[src/rtl/calc_pkg.sv]
// rtl/calc_pkg.sv - shared constants, operator codes and state encoding for the calculator sequencer
package calc_pkg;

  localparam int CALC_WIDTH   = 16;
  localparam int CALC_MAX_MAG = 32767;

  localparam logic [2:0] OP_NONE = 3'b000;
  localparam logic [2:0] OP_NEG  = 3'b001;
  localparam logic [2:0] OP_ADD  = 3'b010;
  localparam logic [2:0] OP_SUB  = 3'b011;
  localparam logic [2:0] OP_MUL  = 3'b100;

  localparam logic [15:0] ERR_DISPLAY = 16'h8000;

  typedef enum logic [2:0] {
    ST_ENTER_A,
    ST_ENTER_B,
    ST_EXEC,
    ST_WAIT_ALU,
    ST_RESULT,
    ST_ERROR
  } state_t;

  function automatic logic is_binary_op(input logic [2:0] op);
    return (op == OP_ADD) || (op == OP_SUB) || (op == OP_MUL);
  endfunction

endpackage

[src/rtl/decimal_entry.sv]
// rtl/decimal_entry.sv - sign/magnitude decimal operand register with digit append, reject, negate, clear and load
module decimal_entry
  import calc_pkg::*;
#(
  parameter int WIDTH   = CALC_WIDTH,
  parameter int MAX_MAG = CALC_MAX_MAG
) (
  input  logic             clk,
  input  logic             RST,
  input  logic             clear,
  input  logic             load,
  input  logic [WIDTH-1:0] load_value,
  input  logic             digit_en,
  input  logic [3:0]       digit,
  input  logic             neg_en,
  output logic [WIDTH-1:0] value,
  output logic             entered
);

  localparam int EW = WIDTH + 4;

  logic [WIDTH-1:0] mag;
  logic             sign;
  logic [EW-1:0]    appended;
  logic             fits;

  assign appended = EW'(mag) * EW'(10) + EW'(digit);
  assign fits     = (appended <= EW'(MAX_MAG));

  always_ff @(posedge clk) begin
    if (RST || clear) begin
      mag     <= '0;
      sign    <= 1'b0;
      entered <= 1'b0;
    end else if (load) begin
      // Magnitude of the most negative value still fits as an unsigned WIDTH-bit number.
      sign    <= load_value[WIDTH-1];
      mag     <= load_value[WIDTH-1] ? -load_value : load_value;
      entered <= 1'b0;
    end else begin
      if (digit_en) begin
        entered <= 1'b1;
        if (fits) begin
          mag <= appended[WIDTH-1:0];
        end
      end
      if (neg_en) begin
        sign <= ~sign;
      end
    end
  end

  assign value = sign ? -mag : mag;

endmodule

[src/rtl/calc_sequencer.sv]
// rtl/calc_sequencer.sv - calculator key/ALU sequencer; CALC_OVERFLOW_CHECK_EN adds the overflow ERROR state
module calc_sequencer
  import calc_pkg::*;
#(
  parameter int WIDTH   = CALC_WIDTH,
  parameter int MAX_MAG = CALC_MAX_MAG
) (
  input  logic             clk,
  input  logic             RST,
  input  logic             read_input,
  input  logic [3:0]       keypad_input,
  input  logic [2:0]       operator_input,
  input  logic             equal_input,
  output logic             key_read,
  output logic [WIDTH-1:0] alu_a,
  output logic [WIDTH-1:0] alu_b,
  output logic [2:0]       alu_op,
  output logic             alu_start,
  input  logic             alu_done,
  input  logic [WIDTH-1:0] alu_result,
  input  logic             alu_overflow,
  output logic [WIDTH-1:0] display_value,
  output logic             error,
  output logic             busy
);

  state_t           state, state_next;
  logic             armed, consume;
  logic             key_eq, key_neg, key_bin, key_digit;
  logic             op_we;
  logic             a_digit, a_neg, a_load;
  logic [WIDTH-1:0] a_load_value;
  logic             b_digit, b_neg, b_clear;
  logic [WIDTH-1:0] a_value, b_value;
  logic             b_entered, unused_a_entered;

  assign busy      = (state == ST_EXEC) || (state == ST_WAIT_ALU);
  assign consume   = read_input && armed && !busy;
  assign key_eq    = equal_input;
  assign key_neg   = !equal_input && (operator_input == OP_NEG);
  assign key_bin   = !equal_input && is_binary_op(operator_input);
  assign key_digit = !equal_input && (operator_input == OP_NONE) && (keypad_input <= 4'd9);

  always_ff @(posedge clk) begin
    if (RST) begin
      state    <= ST_ENTER_A;
      armed    <= 1'b1;
      key_read <= 1'b0;
      alu_op   <= OP_ADD;
    end else begin
      state    <= state_next;
      key_read <= consume;
      // Re-arm only after the front end drops its request, so a held key counts once.
      if (consume) armed <= 1'b0;
      else if (!read_input) armed <= 1'b1;
      if (op_we) alu_op <= operator_input;
    end
  end

  always_comb begin
    state_next   = state;
    op_we        = 1'b0;
    a_digit      = 1'b0;
    a_neg        = 1'b0;
    a_load       = 1'b0;
    a_load_value = '0;
    b_digit      = 1'b0;
    b_neg        = 1'b0;
    b_clear      = 1'b0;
    case (state)
      ST_ENTER_A: if (consume) begin
        if (key_bin) begin
          op_we = 1'b1; b_clear = 1'b1; state_next = ST_ENTER_B;
        end else if (key_neg) a_neg = 1'b1;
        else if (key_digit) a_digit = 1'b1;
      end
      ST_ENTER_B: if (consume) begin
        if (key_eq) state_next = ST_EXEC;
        else if (key_bin) op_we = 1'b1;
        else if (key_neg) b_neg = 1'b1;
        else if (key_digit) b_digit = 1'b1;
      end
      ST_EXEC: state_next = ST_WAIT_ALU;
      ST_WAIT_ALU: if (alu_done) begin
`ifdef CALC_OVERFLOW_CHECK_EN
        if (alu_overflow) state_next = ST_ERROR;
        else begin
          a_load = 1'b1; a_load_value = alu_result; state_next = ST_RESULT;
        end
`else
        a_load = 1'b1; a_load_value = alu_result; state_next = ST_RESULT;
`endif
      end
      // The result already lives in A, so chaining and repeat-equals reuse it directly.
      ST_RESULT: if (consume) begin
        if (key_eq) state_next = ST_EXEC;
        else if (key_bin) begin
          op_we = 1'b1; b_clear = 1'b1; state_next = ST_ENTER_B;
        end else if (key_neg) a_neg = 1'b1;
        else if (key_digit) begin
          a_load = 1'b1; a_load_value = WIDTH'(keypad_input); state_next = ST_ENTER_A;
        end
      end
`ifdef CALC_OVERFLOW_CHECK_EN
      ST_ERROR: if (consume && key_digit) begin
        a_load = 1'b1; a_load_value = WIDTH'(keypad_input); state_next = ST_ENTER_A;
      end
`endif
      default: state_next = ST_ENTER_A;
    endcase
  end

  always_comb begin
    display_value = a_value;
    case (state)
      ST_ENTER_B, ST_EXEC, ST_WAIT_ALU: display_value = b_entered ? b_value : a_value;
      ST_ERROR: display_value = WIDTH'(ERR_DISPLAY);
      default: display_value = a_value;
    endcase
  end

`ifdef CALC_OVERFLOW_CHECK_EN
  assign error = (state == ST_ERROR);
`else
  logic unused_overflow;
  assign unused_overflow = alu_overflow;
  assign error = 1'b0;
`endif

  assign alu_a     = a_value;
  assign alu_b     = b_value;
  assign alu_start = (state == ST_EXEC);

  decimal_entry #(.WIDTH(WIDTH), .MAX_MAG(MAX_MAG)) u_entry_a (
    .clk(clk), .RST(RST), .clear(1'b0), .load(a_load), .load_value(a_load_value),
    .digit_en(a_digit), .digit(keypad_input), .neg_en(a_neg),
    .value(a_value), .entered(unused_a_entered)
  );

  decimal_entry #(.WIDTH(WIDTH), .MAX_MAG(MAX_MAG)) u_entry_b (
    .clk(clk), .RST(RST), .clear(b_clear), .load(1'b0), .load_value('0),
    .digit_en(b_digit), .digit(keypad_input), .neg_en(b_neg),
    .value(b_value), .entered(b_entered)
  );

endmodule

[config.mk]
export PLATFORM = asap7
export DESIGN_NAME = calc_sequencer
export DESIGN_NICKNAME = d
export VERILOG_FILES = /design/src/rtl/calc_pkg.sv /design/src/rtl/decimal_entry.sv /design/src/rtl/calc_sequencer.sv
export SDC_FILE = /design/constraint.sdc
export NUM_CORES = 1
export LEC_CHECK = 0
export BUFFER_PORTS_ARGS = -buffer_cell BUFx2_ASAP7_75t_R
export CAP_MARGIN = 20
export CORE_ASPECT_RATIO = 0.9
export CORE_MARGIN = 2
export CORE_UTILIZATION = 60
export CORNER = TC
export DETAILED_ROUTE_END_ITERATION = 6
export GPL_ROUTABILITY_DRIVEN = 1
export GPL_TIMING_DRIVEN = 0
export HOLD_SLACK_MARGIN = 10.0
export MAX_ROUTING_LAYER = M5
export PLACE_DENSITY = 0.88
export SETUP_SLACK_MARGIN = 30.0
export SLEW_MARGIN = 20
export SYNTH_ARGS = -nofsm -noshare
export SYNTH_HDL_FRONTEND = slang
export SYNTH_HIERARCHICAL = 1
export SYNTH_MINIMUM_KEEP_SIZE = 0
export SYNTH_SLANG_ARGS = --single-unit
[constraint.sdc]
# times in ps, capacitances in fF
create_clock -name clk -period 1440 [get_ports clk]
set_clock_uncertainty 15 [all_clocks]
set_input_delay 216 -clock clk [delete_from_list [all_inputs] [get_ports clk]]
set_output_delay 216 -clock clk [all_outputs]
set_load 10 [all_outputs]
; Word level (Yosys, flattened, before mapping)
; Index checks and enable logic that the tools add are counted.
[totals]
mem_bits_ro = 0
latchBits = 0
ram_bits = 0
wordCells = 114
memories = 0
reg_bits = 43
[op_classes]
shifts = 0
n_reduce_logical = 22
mul = 2
add_sub_neg = 5
div_mod_pow = 0
mux = 53
magnitude_cmp = 3
n_bitwise = 2
eq_ne = 18
[op_table]
columns = operator, n
row1 = 16-bit two-way mux, 8
row2 = 16-bit one-hot mux with 2 select lines, 2
row3 = 16-bit negation, 3
row4 = 20-bit by 4-bit adder with 20-bit output, 2
row5 = "20-bit by 15-bit <= comparator with 1-bit output, second input constant", 2
row6 = "16-bit by 3-bit multiplier with 19-bit output, second input constant", 2
row7 = 3-bit two-way mux, 10
row8 = 1-bit two-way mux, 23
row9 = 4-bit two-way mux, 5
row10 = 3-bit one-hot mux with 5 select lines, 1
row11 = "3-bit by 2-bit == test with 1-bit output, second input constant", 4
row12 = "2-bit != test, second input constant", 6
row13 = "3-bit == test, second input constant", 3
row14 = "4-bit != test, second input constant", 2
row15 = 1-bit one-hot mux with 2 select lines, 4
row16 = 8-bit AND reduction, 1
row17 = "3-bit by 1-bit == test with 1-bit output, second input constant", 2
row18 = 1-bit logical AND, 6
row19 = 3-bit logical NOT, 2
row20 = 2-bit nonzero test, 3
row21 = "4-bit <= comparator, second input constant", 1
row22 = 1-bit logical OR, 4
row23 = 2-bit AND reduction, 2
row24 = 3-bit OR reduction, 1
row25 = 4 further kinds, 6

; Logic depth before layout (Yosys ltp)
; Gate-level depths: netlist (run 1).
[depth]
depth_word = 12
mapped_depth = 16

; Modules after synthesis
; Netlist (run 1), hierarchy kept.
[modules_own_cells]
columns = mod, instances, area_per_inst_um2, cells_per_inst, seq_area_each_um2
row1 = decimal_entry (u_entry_b), 1, 52.750, 453, 5.249
row2 = decimal_entry (u_entry_a), 1, 50.768, 437, 5.249
row3 = calc_sequencer, 1, 12.889, 122, 2.333

; Least setup slack after synthesis (run 1)
; Ideal clock, no wire load.
[synth_path]
kind = register to output
startpoint = reg u_entry_a.mag[2]
endpoint = out display_value[15]
path_slack_ps = 737.4
stages_incl_launch_ff = 14
t_arrival_ps = 471.6
cell_sequence = DFFHQNx1 BUFx4f AND3x1 AND3x1 AND3x1 AND2x2 AND3x1 AND2x2 AND3x1 AND2x2 AO21x1 XOR2x2 OA21x2 OA222x2
[synth_via]
elab_chain_cells = 4
[synth_rtl]
columns = element, line
row1 = from (decl), decimal_entry.sv:22  ; logic [WIDTH-1:0] mag;
row2 = from (signal assigned), decimal_entry.sv:38  ; mag <= load_value[WIDTH-1] ? -load_value : load_value;
row3 = from (signal assigned), decimal_entry.sv:44  ; mag <= appended[WIDTH-1:0];
row4 = 16-bit negation *, decimal_entry.sv:53  ; assign value = sign ? -mag : mag;
row5 = 16-bit two-way mux *, decimal_entry.sv:53
row6 = via alu_a[15], calc_sequencer.sv:15  ; output logic [WIDTH-1:0] alu_a,
row7 = 16-bit two-way mux, calc_sequencer.sv:116  ; ST_ENTER_B, ST_EXEC, ST_WAIT_ALU: display_value = b_entered ? b_value : a_value;
row8 = 16-bit one-hot mux with 2 select lines *, calc_sequencer.sv:115  ; case (state)
row9 = to (decl), calc_sequencer.sv:22  ; output logic [WIDTH-1:0] display_value,
; The timed path passes the listed nets; every way through them passes the cells marked *.

; Worst setup path after layout (run 1)
[layout_path]
startpoint = reg u_entry_a.mag[0]
endpoint = out display_value[15]
[layout_via]
elab_chain_cells = 4
[layout_rtl]
columns = element, line
row1 = 16-bit negation *, decimal_entry.sv:53
row2 = 16-bit two-way mux *, decimal_entry.sv:53
row3 = 16-bit two-way mux, calc_sequencer.sv:116
row4 = 16-bit one-hot mux with 2 select lines *, calc_sequencer.sv:115
; Mark *: on every way between the ends. The rest lies on a longest branch, timed or not.

==> results.json, run 1 <==
{
  "grt.total_usage": 0.127,
  "worstHoldStart": "armed$_SDFFE_PP1P_",
  "use_m2": 0.259,
  "m3_usage": 0.175,
  "die_height_microns": 17.2,
  "r2r_start": "state[1]$_SDFFE_PP0P_",
  "drv_cap": 0,
  "layout-drive-gt1-share": 0.466,
  "grt_setup_unrepaired": "false",
  "synth.avg_cell_area_sq_um": 0.115,
  "wire_per_inst_microns": 2.16,
  "clkTransAtPathRegs_ps": 26,
  "drv_slew": 0,
  "grt_busiest_layer": "M2",
  "synth_area_sq_um": 116,
  "peakVddDrop_mv": 0.531,
  "reg2reg_setup_slack_ps": 834,
  "regArea_sq_um": 12.5,
  "power.density_nw_per_um2": 1130,
  "dr.pass1.iters": 4,
  "fill_cells": 1006,
  "core_sq_um": 189,
  "initial_utilization": 0.614,
  "hold_violations": 0,
  "dieArea_sq_um": 321,
  "htree_levels": 2,
  "row_count": 48,
  "drt_iter0_drc": 251,
  "grt_pass1_vias": 8476,
  "startpoint_type": "register",
  "cts_tree": "built",
  "grt_max_degree": 15,
  "rr_worst_depth": 16,
  "critPathArrivalTime_ps": 563,
  "place.gp.congestion": 0.672,
  "r2r_end": "u_entry_a/mag[14]$_SDFFE_PP0P_",
  "tightestPinTransition_ps": 141,
  "num_antenna_cells": 0,
  "fmax_ghz": 1.26,
  "critPathCaptureType": "primary output",
  "power_uw": 145,
  "holdPathStages": 2,
  "antenna_left": 0,
  "clk_latency_ps": 59,
  "vias": 9767,
  "die_x_microns": 18.7,
  "gr-usage-m4": 0.0322,
  "drc": 0,
  "multi_input_area_sq_um": 92.5,
  "utilization": 0.679,
  "placedCellCount": 1246,
  "cts_root_buffer": "BUFx4",
  "fin_crit_sh": 0.551,
  "crit_required_ps": 1209,
  "port_buffers": 81,
  "status": "completed",
  "grt_overflow": 0,
  "dp_hpwl_mm": 2.17,
  "hp-class": "register to register",
  "io_pins": 84,
  "cts.path.max_buffers": 2,
  "yosysWarnings": 34,
  "wl_mm": 2.70,
  "slew_headroom": 0.560,
  "fin_tns_setup_ps": 0,
  "postCtsHoldBufs": 0,
  "syn_to_final_growth_pct": 10.7,
  "crit_fanout": 10,
  "final_nets": 1192,
  "postCtsSetupRepairBufs": 0,
  "grt_pass1_wl_mm": 4.20,
  "fin_cells": 1254,
  "crit_type": "register to primary output",
  "ctsResizeCount": 0,
  "setup-violations-final": 0,
  "hold_end": "armed$_SDFFE_PP1P_",
  "netlist_instances": 1009,
  "power.leakage_nw": 139,
  "post-route-min-period_ps": 794,
  "cts_sinks": 43,
  "avgViaCountPerCell": 7.79,
  "cts_buffers": 5
}
layout make-up:
cell class,instances,share of cell area
clock inverter,2,0.00114
buffer,75,0.0574
clock buffer,6,0.00738
timing repair buffer,81,0.0460
tie,61,0.0208
sequential,43,0.0977
multi-input combinational,812,0.721
inverter,78,0.0270
tap,96,0.0218
routing by layer:
layer / wire, microns / up-vias
M1: - / 3744
M2: 1070 / 5198
M3: 1180 / 781
M4: 428 / 44
M5: 30 / 0
M6: 0 / 0
M7: 0 / -
worst max-delay path, cell delays in order (launching register included):
cell and delay (ps):
DFFHQNx1 60, BUFx3 34, AND3x1 38, AND3x1 38, AND3x1 36, AND2x2 28, AND3x1 31, AND2x2 28
AND3x1 34, AND2x2 25, AO21x1 22, XOR2x2 33, OA21x2 26, OA222x2 32, BUFx2 37
how the worst max path moves through the flow:
stage | slack (ps) | cells past startpoint | start | endpoint
6_report | 646 | 14 | u_entry_a/mag[0]$_SDFFE_PP0P_ | display_value[15]
5_1_grt | 630 | 14 | u_entry_b/mag[0]$_SDFFE_PP0P_ | display_value[15]
4_1_cts | 649 | 14 | u_entry_b/mag[0]$_SDFFE_PP0P_ | display_value[15]
3_5_place_dp | 677 | 16 | keypad_input[2] | u_entry_a/mag[14]$_SDFFE_PP0P_
3_3_place_gp | 681 | 16 | keypad_input[2] | u_entry_a/mag[14]$_SDFFE_PP0P_
2_1_floorplan | 737 | 13 | u_entry_a/mag[2]$_SDFFE_PP0P_ | display_value[15]
report_power, final:
group	switching [mW]	total (mW)	internal (mW)
Combinational	0.0421	0.0788	0.0365
Sequential	0.00186	0.0392	0.0374
Clock	0.0131	0.0269	0.0138
Total	0.0571	0.145	0.0877
layout by cell type (no fill, tap or decap), types with 12 or more instances in the layout:
cell type	instances
BUFx6f	18
OR2x2	24
TIELOx1	61
AOI21x1	21
AND2x2	67
XNOR2x2	101
BUFx2	120
AND3x1	60
DFFHQNx1	43
AND4x1	13
BUFx3	12
OR3x1	62
AO32x1	21
OA211x2	45
OAI21x1	22
INVx1	74
OR4x1	16
NAND2x1	43
XOR2x2	36
AO21x1	76
AO21x2	17
NOR2x1	50
OA21x2	48
state kept, by name (all words and copies together), names as in the netlist:
register / cells
u_entry_a/mag: 16
u_entry_b/mag: 16
alu_op: 3
state: 3
armed: 1
key_read: 1
u_entry_a/sign: 1
u_entry_b/entered: 1
u_entry_b/sign: 1
stage by stage:
stage	hold WS, ps	setup WS [ps]	cell area [sq um]
floorplan	55.3	737	119
global route	58.5	630	128
detailed placement	57.3	677	127
finish	57.3	646	128
CTS	57.1	649	128
global placement	56.8	681	127
Power figures use the tool's default switching activity.
==> run 2, diff against run 1 <==
--- a/config.mk
+++ b/config.mk
@@ -9,14 +9,14 @@
 export CAP_MARGIN = 20
 export CORE_ASPECT_RATIO = 0.9
 export CORE_MARGIN = 2
-export CORE_UTILIZATION = 60
+export CORE_UTILIZATION = 56
 export CORNER = TC
 export DETAILED_ROUTE_END_ITERATION = 6
 export GPL_ROUTABILITY_DRIVEN = 1
 export GPL_TIMING_DRIVEN = 0
 export HOLD_SLACK_MARGIN = 10.0
 export MAX_ROUTING_LAYER = M5
-export PLACE_DENSITY = 0.88
+export PLACE_DENSITY = 0.87
 export SETUP_SLACK_MARGIN = 30.0
 export SLEW_MARGIN = 20
 export SYNTH_ARGS = -nofsm -noshare
==> constraint.sdc (replaced) <==
# times in ps, capacitances in fF
create_clock -name clk -period 650 [get_ports clk]
set_clock_uncertainty 15 [all_clocks]
set_input_delay 97.5 -clock clk [delete_from_list [all_inputs] [get_ports clk]]
set_output_delay 97.5 -clock clk [all_outputs]
set_load 10 [all_outputs]
==> run 2 against run 1 <==
Net effect: clock power rose by 95%; cell area rose by 2.4%; wire length is 2.6% higher; combinational power increased by 130%; via count is 0.48% higher; core utilization decreased by 2.0 points; die area rose by 5.5%; sequential power is 120% higher; hold slack got worse by 5.5 ps; first-iteration DRC count shrank 5.2%; clock-buffer cell count rose by 1.
==> results.json, run 2 (same netlist as run 1, synthesis figures left out) <==
{
  "p_int_uw": 194,
  "die_height_microns": 17.7,
  "final_common_cell": "BUFx2",
  "grt_pass1_wl_mm": 4.29,
  "die_x_microns": 19.2,
  "grt.total_usage": 0.125,
  "fin_crit_sh": 0.940,
  "grt_pass1_vias": 8486,
  "p_clk_frac": 0.163,
  "syn_to_final_growth_pct": 13.3,
  "port_buffers": 81,
  "grt_overflow": 0,
  "avgViaCountPerCell": 7.70,
  "crit_fanout": 4,
  "fin_tns_setup_ps": 0,
  "drt_iter0_drc": 238,
  "htree_levels": 2,
  "status": "completed",
  "cts_sinks": 43,
  "setup-violations-final": 0,
  "reg.largest.list": "u_entry_a/mag (16), u_entry_b/mag (16)",
  "route.m3.wl_mm": 1.25,
  "postCtsHoldBufs": 0,
  "m2_length_mm": 1.08,
  "critPathCaptureType": "primary output",
  "drv_slew": 0,
  "switchingPower_uw": 128,
  "power.density_nw_per_um2": 2450,
  "final_nets": 1210,
  "cts_tree": "built",
  "row_count": 49,
  "num_antenna_cells": 0,
  "clk_latency_ps": 60,
  "crit_required_ps": 538,
  "power_uw": 322,
  "dp_hpwl_mm": 2.20,
  "wire_per_inst_microns": 2.18,
  "antenna_left": 0,
  "hold_violations": 0,
  "place.gp.congestion": 0.661,
  "power.share.sequential": 0.270,
  "peakVddDrop_mv": 1.45,
  "fmax_ghz": 1.64,
  "mostFrequentLayoutCells": "BUFx2, XNOR2x2, AO21x1, INVx1, AND2x2",
  "cts.path.max_buffers": 2,
  "fill_cells": 1042,
  "cts_buffers": 5,
  "drv_cap": 0,
  "io_pins": 84,
  "placedCellCount": 1248,
  "slew_headroom": 0.540,
  "fin_cells": 1274,
  "dieArea_sq_um": 338,
  "vias": 9814,
  "critPathArrivalTime_ps": 499,
  "grt_setup_unrepaired": "false",
  "combPwrFrac": 0.568,
  "tightestPinTransition_ps": 147,
  "crit_type": "register to primary output",
  "core_sq_um": 199,
  "post-route-min-period_ps": 611,
  "dr_wl_m4_microns": 412,
  "clkTransAtPathRegs_ps": 26,
  "grt_max_degree": 14,
  "drc": 0,
  "startpoint_type": "register",
  "swShare": 0.398,
  "cts_root_buffer": "BUFx4",
  "dr.pass1.iters": 4,
  "hp-class": "primary input to register",
  "layout-drive-gt1-share": 0.483,
  "initial_utilization": 0.582,
  "wl_mm": 2.77,
  "power.leakage_nw": 145
}
[run 2: changes by cell type in the layout (fill, tap and decap cells not counted), moves of 2 or more]
cell	previous run	this run
BUFx6f	18	24
AND2x2	67	65
AND2x4	1	3
BUFx3	12	27
AND3x1	60	50
AND3x4	1	11
[run 2: per-layer routing]
metal  vias up  GRT usage  share of wire
M7           -          -              0
M6           0          -              0
M5           0     0.0101         0.0094
M4          37     0.0299           0.15
M3         763      0.180           0.45
M2        5237      0.247           0.39
M1        3777          -              -
[run 2: worst max-delay path, stage by stage (launching register included)]
cell      delay [ps]
DFFHQNx1          60
BUFx6f            23
AND3x4            28
AND3x4            30
AND3x4            26
AND2x4            21
AND3x4            28
AND2x2            22
AND3x4            29
AND2x2            21
AO21x1            22
XOR2x2            40
OA21x2            24
OA222x2           37
BUFx6f            24
[run 2: final cells by class]
class / count / area, sq um / area share
Buffer: 75 / 7.60 / 0.0578
Inverter: 78 / 3.47 / 0.0264
Clock buffer: 7 / 0.831 / 0.00632
Multi-Input combinational cell: 812 / 93.8 / 0.714
Clock inverter: 1 / 0.0729 / 0.000555
Timing Repair Buffer: 99 / 7.55 / 0.0575
Tap cell: 98 / 2.86 / 0.0217
Sequential cell: 43 / 12.5 / 0.0954
Tie cell: 61 / 2.67 / 0.0203
[run 2: final timing paths]
path | startpoint | end | slack (ps) | cells after the start
worst min-delay path | alu_done | state[1]$_SDFFE_PP0P_ | 52 | 3
worst min register to register | armed$_SDFFE_PP1P_ | armed$_SDFFE_PP1P_ | 58 | 2
worst max-delay path | u_entry_a/mag[2]$_SDFFE_PP0P_ | display_value[15] | 39 | 14
worst max register to register | state[1]$_SDFFE_PP0P_ | u_entry_a/mag[14]$_SDFFE_PP0P_ | 52 | 16
[run 2: power groups by stage]
| stage | combinational [mW] | clock (mW) | sequential [mW] |
|---|---|---|---|
| after CTS | 0.177 | 0.0519 | 0.0871 |
| after detailed placement | 0.172 | 0 | 0.0904 |
| after global routing | 0.189 | 0.0546 | 0.0871 |
| after floorplan | 0.151 | 0 | 0.0897 |
| after global placement | 0.171 | 0 | 0.0903 |
| final | 0.183 | 0.0524 | 0.0868 |
[run 2: through the flow]
step / hold slack, ps / setup WS (ps) / instance area, sq um / util
after floorplan: 55.3 / 44.4 / 119 / -
after detailed placement: 57.2 / 6.71 / 127 / 0.639
final: 51.7 / 38.9 / 131 / 0.659
after CTS: 49.4 / 32.7 / 130 / 0.654
after global placement: 56.4 / 12.5 / 127 / 0.639
after global routing: 48.7 / 29.5 / 131 / 0.659
[run 2: repair_timing]
item / 4_1_cts / 5_1_grt
setup buffers: 12 / 6
setup endpoints to repair: 2 / 1
resized for setup: 23 / 5
pin swaps: 3 / 6
==> run 3, diff against run 2 <==
--- a/config.mk
+++ b/config.mk
@@ -7,7 +7,7 @@
 export LEC_CHECK = 0
 export BUFFER_PORTS_ARGS = -buffer_cell BUFx2_ASAP7_75t_R
 export CAP_MARGIN = 20
-export CORE_ASPECT_RATIO = 0.9
+export CORE_ASPECT_RATIO = 0.5
 export CORE_MARGIN = 2
 export CORE_UTILIZATION = 56
 export CORNER = TC
==> run 3 against run 2 <==
Net effect: die area is 2.0% higher; sequential share of layout area is 0.10 points higher; combinational power hardly changed; fmax is 0.41% higher; sequential power hardly changed; register-to-register slack worse by 5 ps; hold slack worse by 0.59 ps; largest power group unchanged.
==> results.json, run 3 (same netlist as run 1, synthesis figures left out) <==
{
  "status": "completed",
  "dieArea_sq_um": 345,
  "vias": 9926,
  "die_x_microns": 24.4,
  "dp_slack_ps": 8.33,
  "grt_max_degree": 14,
  "reg2reg_setup_slack_ps": 47,
  "r2r_end": "u_entry_a/mag[14]$_SDFFE_PP0P_",
  "grt.total_usage": 0.122,
  "hp-class": "primary input to register",
  "cp_slowest_cell": "DFFHQNx1",
  "grt_overflow": 0,
  "wire_per_inst_microns": 2.21,
  "power.density_nw_per_um2": 2400,
  "slew_headroom": 0.551,
  "final_nets": 1203,
  "wl_mm": 2.75,
  "row_count": 37,
  "htree_levels": 2,
  "drt_iter0_drc": 252,
  "dr_wl_m4_microns": 240,
  "cts_tree": "built",
  "layout-drive-gt1-share": 0.481,
  "setup-violations-final": 0,
  "syn_to_final_growth_pct": 12.1,
  "dr.pass1.iters": 4,
  "reg.largest.list": "u_entry_a/mag (16), u_entry_b/mag (16)",
  "post-route-min-period_ps": 609,
  "dp_hpwl_mm": 2.20,
  "postCtsHoldBufs": 0,
  "fmax_ghz": 1.64,
  "initial_utilization": 0.573,
  "tightestPinTransition_ps": 144,
  "grt_setup_unrepaired": "false",
  "cpMostUsedCell": "AND3x4",
  "crit_type": "register to primary output",
  "antenna_left": 0,
  "cts.path.max_buffers": 2,
  "crit_required_ps": 538,
  "avgViaCountPerCell": 7.99,
  "route.m3.wl_mm": 1.49,
  "die_height_microns": 14.2,
  "place.gp.congestion": 0.695,
  "startpoint_type": "register",
  "cts_sinks": 43,
  "grt_pass1_wl_mm": 4.29,
  "drv_cap": 0,
  "worstHoldStart": "alu_done",
  "fin_tns_setup_ps": 0,
  "clkTransAtPathRegs_ps": 28,
  "clk_latency_ps": 59,
  "critPathCaptureType": "primary output",
  "cts_buffers": 5,
  "grt_pass1_vias": 8864,
  "peakVddDrop_mv": 1.17,
  "port_buffers": 81,
  "setup_ws_ps": 41.4,
  "cts_root_buffer": "BUFx4",
  "hold_violations": 0,
  "hold_end": "state[1]$_SDFFE_PP0P_",
  "core_sq_um": 202,
  "critPathArrivalTime_ps": 496,
  "cp_cell_sequence": "BUFx6f > AND3x4 > AND3x4 > AND3x4 > AND2x4 > AND3x4 > AND2x4 > AND3x4 > AND2x2 > AO21x1 > XOR2x2 > OA21x2 > OA222x2 > BUFx6f",
  "crit_fanout": 4,
  "drv_slew": 0,
  "holdPathStages": 3,
  "r2r_start": "state[1]$_SDFFE_PP0P_",
  "power.leakage_nw": 144,
  "fin_crit_sh": 0.936,
  "mostFrequentLayoutCells": "BUFx2, XNOR2x2, AO21x1, INVx1, AND2x2",
  "m2_length_microns": 913,
  "num_antenna_cells": 0,
  "rr_worst_depth": 16,
  "final_common_cell": "BUFx2",
  "max_stage_delay_ps": 62,
  "io_pins": 84,
  "drc": 0
}
==> run 3: cell count changes in the layout (fill, tap and decap cells not counted) <==
cell	change
BUFx3	-6
AND2x4	+1
AND3x1	-1
AND2x2	-1
BUFx10	-1
BUFx4f	-1
INVx3	+1
AND3x2	+1
==> run 3: timing repair <==
| action | in CTS | in global routing |
|---|---|---|
| setup endpoints to repair | 2 | 1 |
| cloned | 0 | 0 |
| gates resized for setup | 18 | 9 |
| pin swaps | 1 | 3 |
| setup buffers | 10 | 1 |
==> run 3: worst max-delay path: cells and delay by family, from the launching register on <==
family	cells	cell delay, ps
simple gates	8	204
compound gates	3	81
flops	1	62
buf+inv	2	49
xor+xnor	1	38
==> run 3: worst max-delay path by stage <==
stage / start / endpoint / cells past startpoint
after floorplan: state[1]$_SDFFE_PP0P_ / u_entry_a/mag[14]$_SDFFE_PP0P_ / 16
after global placement: keypad_input[2] / u_entry_a/mag[14]$_SDFFE_PP0P_ / 16
after detailed placement: keypad_input[2] / u_entry_a/mag[14]$_SDFFE_PP0P_ / 16
after CTS: u_entry_b/mag[5]$_SDFFE_PP0P_ / display_value[15] / 12
after global routing: u_entry_b/mag[2]$_SDFFE_PP0P_ / display_value[15] / 14
final: u_entry_a/mag[2]$_SDFFE_PP0P_ / display_value[15] / 14
==> run 3: layout make-up <==
cell class                      instances  area, sq um
Sequential cell                        43         12.5
Clock buffer                            6        0.583
Tie cell                               61         2.67
Inverter                               78         3.47
Clock inverter                          2        0.146
Fill cell                            1024         72.3
Timing Repair Buffer                   92         6.94
Tap cell                               74         2.16
Buffer                                 75         7.61
Multi-Input combinational cell        812         93.9
==> run 3: where the power goes <==
group / total, mW / switching [mW] / internal, mW / leakage (nW)
Clock: 0.0448 / 0.0280 / 0.0168 / 0.819
Sequential: 0.0870 / 0.00418 / 0.0828 / 9.52
Combinational: 0.180 / 0.0953 / 0.0849 / 133
==> run 3: per-stage QoR <==
| stage | hold WS (ps) | power, mW | cell area (sq um) | instances | util |
|---|---|---|---|---|---|
| 2_1_floorplan | 55.3 | 0.240 | 119 | 1069 | - |
| 3_3_place_gp | 56.4 | 0.261 | 127 | 1224 | 0.626 |
| 3_5_place_dp | 56.9 | 0.263 | 127 | 1224 | 0.626 |
| 4_1_cts | 50.5 | 0.307 | 129 | 1242 | 0.638 |
| 5_1_grt | 49.6 | 0.320 | 130 | 1243 | 0.643 |
| 6_report | 51.2 | 0.312 | 130 | 1243 | 0.643 |
==> run 3: per-layer routing <==
layer	global-route usage	vias up	share of wire
M7	-	-	0
M5	0.0197	0	0.040
M3	0.221	693	0.54
M4	0.0108	111	0.087
M1	-	3764	-
M6	-	0	0
M2	0.194	5358	0.33
